### src/rtl/rb_access_ctrl.sv
// Register-bank initiator: buffers writebacks in a FIFO, arbitrates operand reads against the drain.
// Optional RB_BYPASS_EN: reads always win in IDLE and forward the youngest matching FIFO entry.
module rb_access_ctrl #(
    parameter int unsigned DW         = 16,
    parameter int unsigned AW         = 4,
    parameter int unsigned WB_DEPTH   = 4,
    parameter int unsigned STARVE_MAX = 4
) (
    input  logic              clk,
    input  logic              rst,
    input  logic              rd_valid,
    output logic              rd_ready,
    input  logic [AW-1:0]     rd_ra,
    input  logic [AW-1:0]     rd_rb,
    output logic              op_valid,
    input  logic              op_ready,
    output logic [DW-1:0]     op_a,
    output logic [DW-1:0]     op_b,
    input  logic              wb_valid,
    output logic              wb_ready,
    input  logic [AW-1:0]     wb_rd,
    input  logic [DW-1:0]     wb_data,
    input  logic [DW-1:0]     rb_a,
    input  logic [DW-1:0]     rb_b,
    output logic [DW-1:0]     rb_d,
    output logic              rb_rw,
    output logic [3*AW-1:0]   rb_rs
);

    localparam int unsigned PW = $clog2(WB_DEPTH);
    localparam int unsigned CW = PW + 1;

    typedef enum logic {IDLE, RESP} state_t;

    state_t          state_q, state_d;
    logic [AW-1:0]   fifo_rd_q   [WB_DEPTH];
    logic [DW-1:0]   fifo_data_q [WB_DEPTH];
    logic [PW-1:0]   wr_ptr_q, rd_ptr_q;
    logic [CW-1:0]   count_q, count_d;
    logic [DW-1:0]   op_a_q, op_a_d, op_b_q, op_b_d;
    logic            full, empty, push, pop;
    logic            rd_issue, wr_issue;
    logic [DW-1:0]   fwd_a, fwd_b;

    assign full     = (count_q == CW'(WB_DEPTH));
    assign empty    = (count_q == '0);
    assign wb_ready = !full;
    assign push     = wb_valid && !full;
    assign pop      = wr_issue;

`ifdef RB_BYPASS_EN
    logic [PW-1:0] fwd_idx;

    // Walk oldest to youngest so the youngest match wins.
    always_comb begin
        fwd_a   = rb_a;
        fwd_b   = rb_b;
        fwd_idx = '0;
        for (int unsigned i = 0; i < WB_DEPTH; i++) begin
            fwd_idx = rd_ptr_q + PW'(i);
            if (CW'(i) < count_q) begin
                if (fifo_rd_q[fwd_idx] == rd_ra) fwd_a = fifo_data_q[fwd_idx];
                if (fifo_rd_q[fwd_idx] == rd_rb) fwd_b = fifo_data_q[fwd_idx];
            end
        end
    end

    assign rd_issue = !rst && (state_q == IDLE) && rd_valid;
`else
    localparam int unsigned SW = $clog2(STARVE_MAX + 1);

    logic [SW-1:0] starve_q, starve_d;
    logic [PW-1:0] haz_idx;
    logic          hazard;

    always_comb begin
        hazard  = 1'b0;
        haz_idx = '0;
        for (int unsigned i = 0; i < WB_DEPTH; i++) begin
            haz_idx = rd_ptr_q + PW'(i);
            if ((CW'(i) < count_q) &&
                ((fifo_rd_q[haz_idx] == rd_ra) || (fifo_rd_q[haz_idx] == rd_rb)))
                hazard = 1'b1;
        end
    end

    assign fwd_a = rb_a;
    assign fwd_b = rb_b;
    assign rd_issue = !rst && (state_q == IDLE) && rd_valid &&
                      (empty || ((starve_q == SW'(STARVE_MAX)) && !hazard));

    always_comb begin
        starve_d = starve_q;
        if (rd_issue)
            starve_d = '0;
        else if ((state_q == IDLE) && rd_valid && wr_issue && (starve_q != SW'(STARVE_MAX)))
            starve_d = starve_q + 1'b1;
    end

    always_ff @(posedge clk or posedge rst) begin
        if (rst) starve_q <= '0;
        else     starve_q <= starve_d;
    end
`endif

    assign wr_issue = !rst && !empty && !rd_issue;
    assign count_d  = count_q + CW'(push) - CW'(pop);

    // Storage needs no reset: entries are only visible through count_q.
    always_ff @(posedge clk) begin
        if (push) begin
            fifo_rd_q[wr_ptr_q]   <= wb_rd;
            fifo_data_q[wr_ptr_q] <= wb_data;
        end
    end

    always_ff @(posedge clk or posedge rst) begin
        if (rst) begin
            wr_ptr_q <= '0;
            rd_ptr_q <= '0;
            count_q  <= '0;
        end else begin
            if (push) wr_ptr_q <= wr_ptr_q + 1'b1;
            if (pop)  rd_ptr_q <= rd_ptr_q + 1'b1;
            count_q <= count_d;
        end
    end

    always_comb begin
        rb_rw = wr_issue;
        rb_d  = '0;
        rb_rs = '0;
        if (wr_issue) begin
            rb_d  = fifo_data_q[rd_ptr_q];
            rb_rs = {fifo_rd_q[rd_ptr_q], {(2*AW){1'b0}}};
        end else if (rd_issue) begin
            rb_rs = {{AW{1'b0}}, rd_ra, rd_rb};
        end
    end

    always_comb begin
        state_d = state_q;
        op_a_d  = op_a_q;
        op_b_d  = op_b_q;
        case (state_q)
            IDLE: begin
                if (rd_issue) begin
                    state_d = RESP;
                    op_a_d  = fwd_a;
                    op_b_d  = fwd_b;
                end
            end
            RESP: begin
                if (op_ready) state_d = IDLE;
            end
            default: state_d = IDLE;
        endcase
    end

    always_ff @(posedge clk or posedge rst) begin
        if (rst) begin
            state_q <= IDLE;
            op_a_q  <= '0;
            op_b_q  <= '0;
        end else begin
            state_q <= state_d;
            op_a_q  <= op_a_d;
            op_b_q  <= op_b_d;
        end
    end

    assign rd_ready = rd_issue;
    assign op_valid = (state_q == RESP);
    assign op_a     = op_a_q;
    assign op_b     = op_b_q;

endmodule

### config.mk
export PLATFORM = asap7
export DESIGN_NAME = rb_access_ctrl
export DESIGN_NICKNAME = d
export VERILOG_FILES = /design/src/rtl/rb_access_ctrl.sv
export SDC_FILE = /design/constraint.sdc
export NUM_CORES = 1
export LEC_CHECK = 0
export BUFFER_PORTS_ARGS = -buffer_cell BUFx2_ASAP7_75t_R
export CAP_MARGIN = 20
export CORE_MARGIN = 2
export CORE_UTILIZATION = 55
export CORNER = TC
export DETAILED_ROUTE_END_ITERATION = 6
export PLACE_DENSITY = 0.79
export REMOVE_ABC_BUFFERS = 1
export SYNTH_ARGS = -nofsm -noshare
export SYNTH_HDL_FRONTEND = slang
export SYNTH_SLANG_ARGS = --single-unit
export TNS_END_PERCENT = 5
### constraint.sdc
# times in ps, capacitances in fF
create_clock -name clk -period 740 [get_ports clk]
set_input_delay 37 -clock clk [delete_from_list [all_inputs] [get_ports clk]]
set_output_delay 37 -clock clk [all_outputs]
set_load 1 [all_outputs]
==> out/results.env <==
STATUS='finished, final reports clean'
DRT-TOTAL-WL_UM=2216
MAXCAPVIOLCOUNT=0
CP-END-KIND='output port'
WIRE_PER_INST_UM=1.920
SYNTH_CELL_TYPES=34
FP-ROW-COUNT=51
DESIGN.DIE.AREA_UM2=323.5
CLK_LATENCY_PS=84
YS_SEQ_ELEMENTS=123
DIE_H_UM=17.99
TIMING.SLEW.HEADROOM_PCT=36.82
SYN_AREA_UM2=107.6
TOP_LAYER_USED_BY_DETAILED_ROUTING='M5'
CLOCKROOTBUFFER='BUFx4_ASAP7_75t_R'
WORST_HOLD_SLACK_PS=4.851
SKEW_PS=5.656
MIN-DELAY-START='rb_b[2]'
FINAL_NET_COUNT=1105
FILLERINSTANCES=984
LAYOUT_WORST_PATH_CYCLE_SHARE_PCT=96.44
FINAL_LAYOUT_SIZE_SUFFIX_GT1_SHARE_PCT=43.35
DRV_SLEW=0
CLKTRANSATPATHREGS_PS=15
FINAL-SETUP-VIOL-COUNT=0
INITIAL_UTILIZATION_PCT=56.09
FP.DIEW_UM=17.99
POWER_PER_CELL_AREA_mW_PER_MM2=11130
CRITICAL_PATH_PEAK_FANOUT=41
CLOCK_TREE.BUFFER_DEPTH=2
DRT_DRC_VIOLATIONS_LEFT=0
GRT-OVFL-TOTAL=0
GRT_PASS1_VIAS=7012
LARGEST_NET_DEGREE_AT_THE_START_OF_GLOBAL_ROUTING=58
GLOBALROUTETOTALUTIL_PCT=8.196
WORST_EP_REQUIRED_TIME_PS=703
CRITICAL_PATH_LAUNCH_POINT_TYPE='register'
ANTENNA_CELLS=0
FINALHOLDVIOLATIONS=0
DETAILED_PLACE_HPWL_UM=1522
FIN_SETUP_TNS_PS=0
YOSYSWARNINGCOUNT=1
CTS.SINK_COUNT=123
DRT-PASS1-ITER-COUNT=4
FINAL_ANTENNA_NET_COUNT=0
POST_SYNTHESIS_SEQUENTIAL_AREA_RATIO_PCT=36.83
CTSHTREEMAXLEVEL=4
MULTIINPUTGATEAREA_UM2=58.19
WORST-SETUP-PATH-TYPE='register to output port'
SYN_INST_COUNT=829
DRT-VIAS-PER-INSTANCE=6.772
TRITONCTS='done'
HOLD_PATH_CLASS='input pin to register'
M2_LENGTH_UM=884
R2R-START='rd_ptr_q[0]$_DFFE_PP0P_'
DR.FIRST_ITER.DRC_COUNT=182
VIA_COUNT=7815
IR_DROP_uV=3092
FMAXACHIEVABLE_MHz=1401
M4_LENGTH_UM=237
GRT_PASS1_WL_UM=3507
SEQ_AREA_UM2=39.63
TIMING.FINAL.CRIT_PERIOD_PS=713.7
POST_SYNTH.CELL_AREA_AVG_UM2=0.1298
TRITONCTS.NUM_BUFFERS=17
AREAGROWTHSYNTHTOFINISH_PCT=19.16
GP_CONGESTION=0.5394
CRITICAL_PATH.STARTPOINT='rd_ptr_q[0]$_DFFE_PP0P_'
CTS-RESIZED-GATES=0
CRITPATHARRIVALTIME_PS=677
PLACE.PORT_BUFFERS=128
P_LEAK_uW=0.09974
MAX_SLEW.WORST_PIN.SLEW_PS=202.2
RSZ0062_AT_GRT='false'
WL_M3_UM=1018
CORE-AREA_UM2=191.8
DESIGN.PORTCOUNT=129
-- synthesized netlist by cell type (all sizes together) --
cell / count / share of area (%)
OR3: 20 / 1.6
INV: 94 / 3.9
AOI21: 11 / 1.2
OA211: 58 / 6.3
AND4: 2 / 0.19
AND2: 27 / 2.6
XNOR2: 27 / 4.1
XOR2: 1 / 0.15
FA: 1 / 0.19
OAI21: 8 / 0.87
OA21: 54 / 5.1
AND3: 37 / 3.0
NOR2: 100 / 8.1
AO211: 32 / 6.9
OR2: 5 / 0.41
DFFASRHQN: 43 / 15
OR5: 1 / 0.11
BUF: 67 / 5.1
OR4: 8 / 0.77
TIEHI: 1 / 0.041
AO21: 103 / 8.4
AOI22: 1 / 0.14
AND5: 1 / 0.11
DFFHQN: 80 / 22
NAND2: 47 / 3.8
-- final timing paths --
path	endpoint	depth (start not counted)	slack, ps
min in group asynchronous	op_b[2]$_DFFE_PP0P_	2	7
max in group asynchronous	op_b[1]$_DFFE_PP0P_	2	675
setup reg to reg	count_q[2]$_DFF_PP0_	13	83
setup / recovery	rb_rs[5]	12	26
hold / removal	op_b[2]$_DFFE_PP0P_	4	5
hold reg to reg	op_a[7]$_DFFE_PP0P_	2	72
-- area by class of cell --
class	count	area share (%)
Clock buffer	20	3.218
Clock inverter	12	0.9779
Inverter	94	3.286
Multi-Input combinational cell	544	45.38
Sequential cell	123	30.91
Tap cell	102	2.320
Tie cell	43	1.467
Timing Repair Buffer	216	12.44
-- timing repair --
action	in CTS	in global routing
hold buffers	75	1
setup endpoints to repair	0	23
endpoints found under the hold margin	113	1
setup buffers	0	1
-- metal layers --
layer / vias up / GRT usage (%)
M1: 3148 / -
M2: 4116 / 19.36
M3: 484 / 15.56
M4: 67 / 2.920
M5: 0 / 2.259
M6: 0 / 0
M7: - / 0
-- flip-flops by register name (all words and copies together), names as in the netlist --
| signal | flops |
|---|---|
| count_q | 3 |
| fifo_data_q | 64 |
| fifo_rd_q | 16 |
| op_a | 16 |
| op_b | 16 |
| op_valid | 1 |
| rd_ptr_q | 2 |
| starve_q | 3 |
| wr_ptr_q | 2 |
-- layout by cell type (no fill, tap or decap), types with 2 or more instances in the layout --
cell type | Yosys | final
AO21x2_ASAP7_75t_R | 2 | 2
BUFx3_ASAP7_75t_R | 4 | 11
AND3x1_ASAP7_75t_R | 37 | 37
BUFx2_ASAP7_75t_R | 56 | 204
OAI21x1_ASAP7_75t_R | 8 | 8
INVx4_ASAP7_75t_R | 2 | 2
OR3x1_ASAP7_75t_R | 20 | 20
NAND2x1_ASAP7_75t_R | 47 | 47
BUFx4f_ASAP7_75t_R | 1 | 2
XNOR2x2_ASAP7_75t_R | 25 | 25
XNOR2x1_ASAP7_75t_R | 2 | 2
DFFASRHQNx1_ASAP7_75t_R | 43 | 43
INVx5_ASAP7_75t_R | 0 | 3
INVx3_ASAP7_75t_R | 0 | 7
OA211x2_ASAP7_75t_R | 58 | 58
OR2x2_ASAP7_75t_R | 5 | 5
DFFHQNx1_ASAP7_75t_R | 80 | 80
INVx1_ASAP7_75t_R | 92 | 91
OR4x1_ASAP7_75t_R | 7 | 7
BUFx10_ASAP7_75t_R | 0 | 17
AO21x1_ASAP7_75t_R | 101 | 101
AND2x4_ASAP7_75t_R | 7 | 7
NOR2x1_ASAP7_75t_R | 100 | 100
AND2x2_ASAP7_75t_R | 20 | 20
OA21x2_ASAP7_75t_R | 54 | 54
AOI21x1_ASAP7_75t_R | 11 | 11
AO211x2_ASAP7_75t_R | 32 | 32
TIEHIx1_ASAP7_75t_R | 1 | 43
AND4x1_ASAP7_75t_R | 2 | 2
-- report_power, final --
group,total (uW),internal (uW),leakage [uW],switching [uW]
Sequential,455,377,0.0263,78.1
Combinational,761,402,0.0661,358
Clock,211,124,0.00741,87.8
Total,1430,903,0.0997,524
-- stage by stage --
step | total power [uW] | utilization, % | area (um2) | setup slack [ps] | instances
floorplan | 1095 | - | 103.9 | -207.8 | 804
global placement | 1205 | 61.08 | 117.2 | 70.69 | 1045
detailed placement | 1211 | 61.08 | 117.2 | 61.87 | 1045
CTS | 1430 | 66.74 | 128.0 | 5.445 | 1152
global route | 1482 | 66.83 | 128.2 | 10.21 | 1154
finish | 1427 | 66.83 | 128.2 | 26.33 | 1154
-- worst max-delay path: stages (launching register included) --
cell and delay, ps:
DFFASRHQNx1_ASAP7_75t_R 105, BUFx3_ASAP7_75t_R 59, NAND2x1_ASAP7_75t_R 28, OA21x2_ASAP7_75t_R 28
XNOR2x2_ASAP7_75t_R 35, AND3x1_ASAP7_75t_R 16, OA211x2_ASAP7_75t_R 31, OR3x1_ASAP7_75t_R 30
OR4x2_ASAP7_75t_R 82, AO21x2_ASAP7_75t_R 54, INVx4_ASAP7_75t_R 38, AND2x2_ASAP7_75t_R 36
BUFx2_ASAP7_75t_R 19
-- logic make-up (layout without fill, tap and decap cells) --
family | Yosys count | in the layout | synth area share, %
compound gates | 267 | 267 | 28.94
simple gates | 248 | 248 | 20.75
buf+inv | 161 | 342 | 9.051
flops | 123 | 123 | 36.83
xor+xnor | 28 | 28 | 4.201
fa+ha+maj | 1 | 1 | 0.1897
other cells | 1 | 43 | 0.04065
Note: power is estimated with default switching activity, not from simulation.
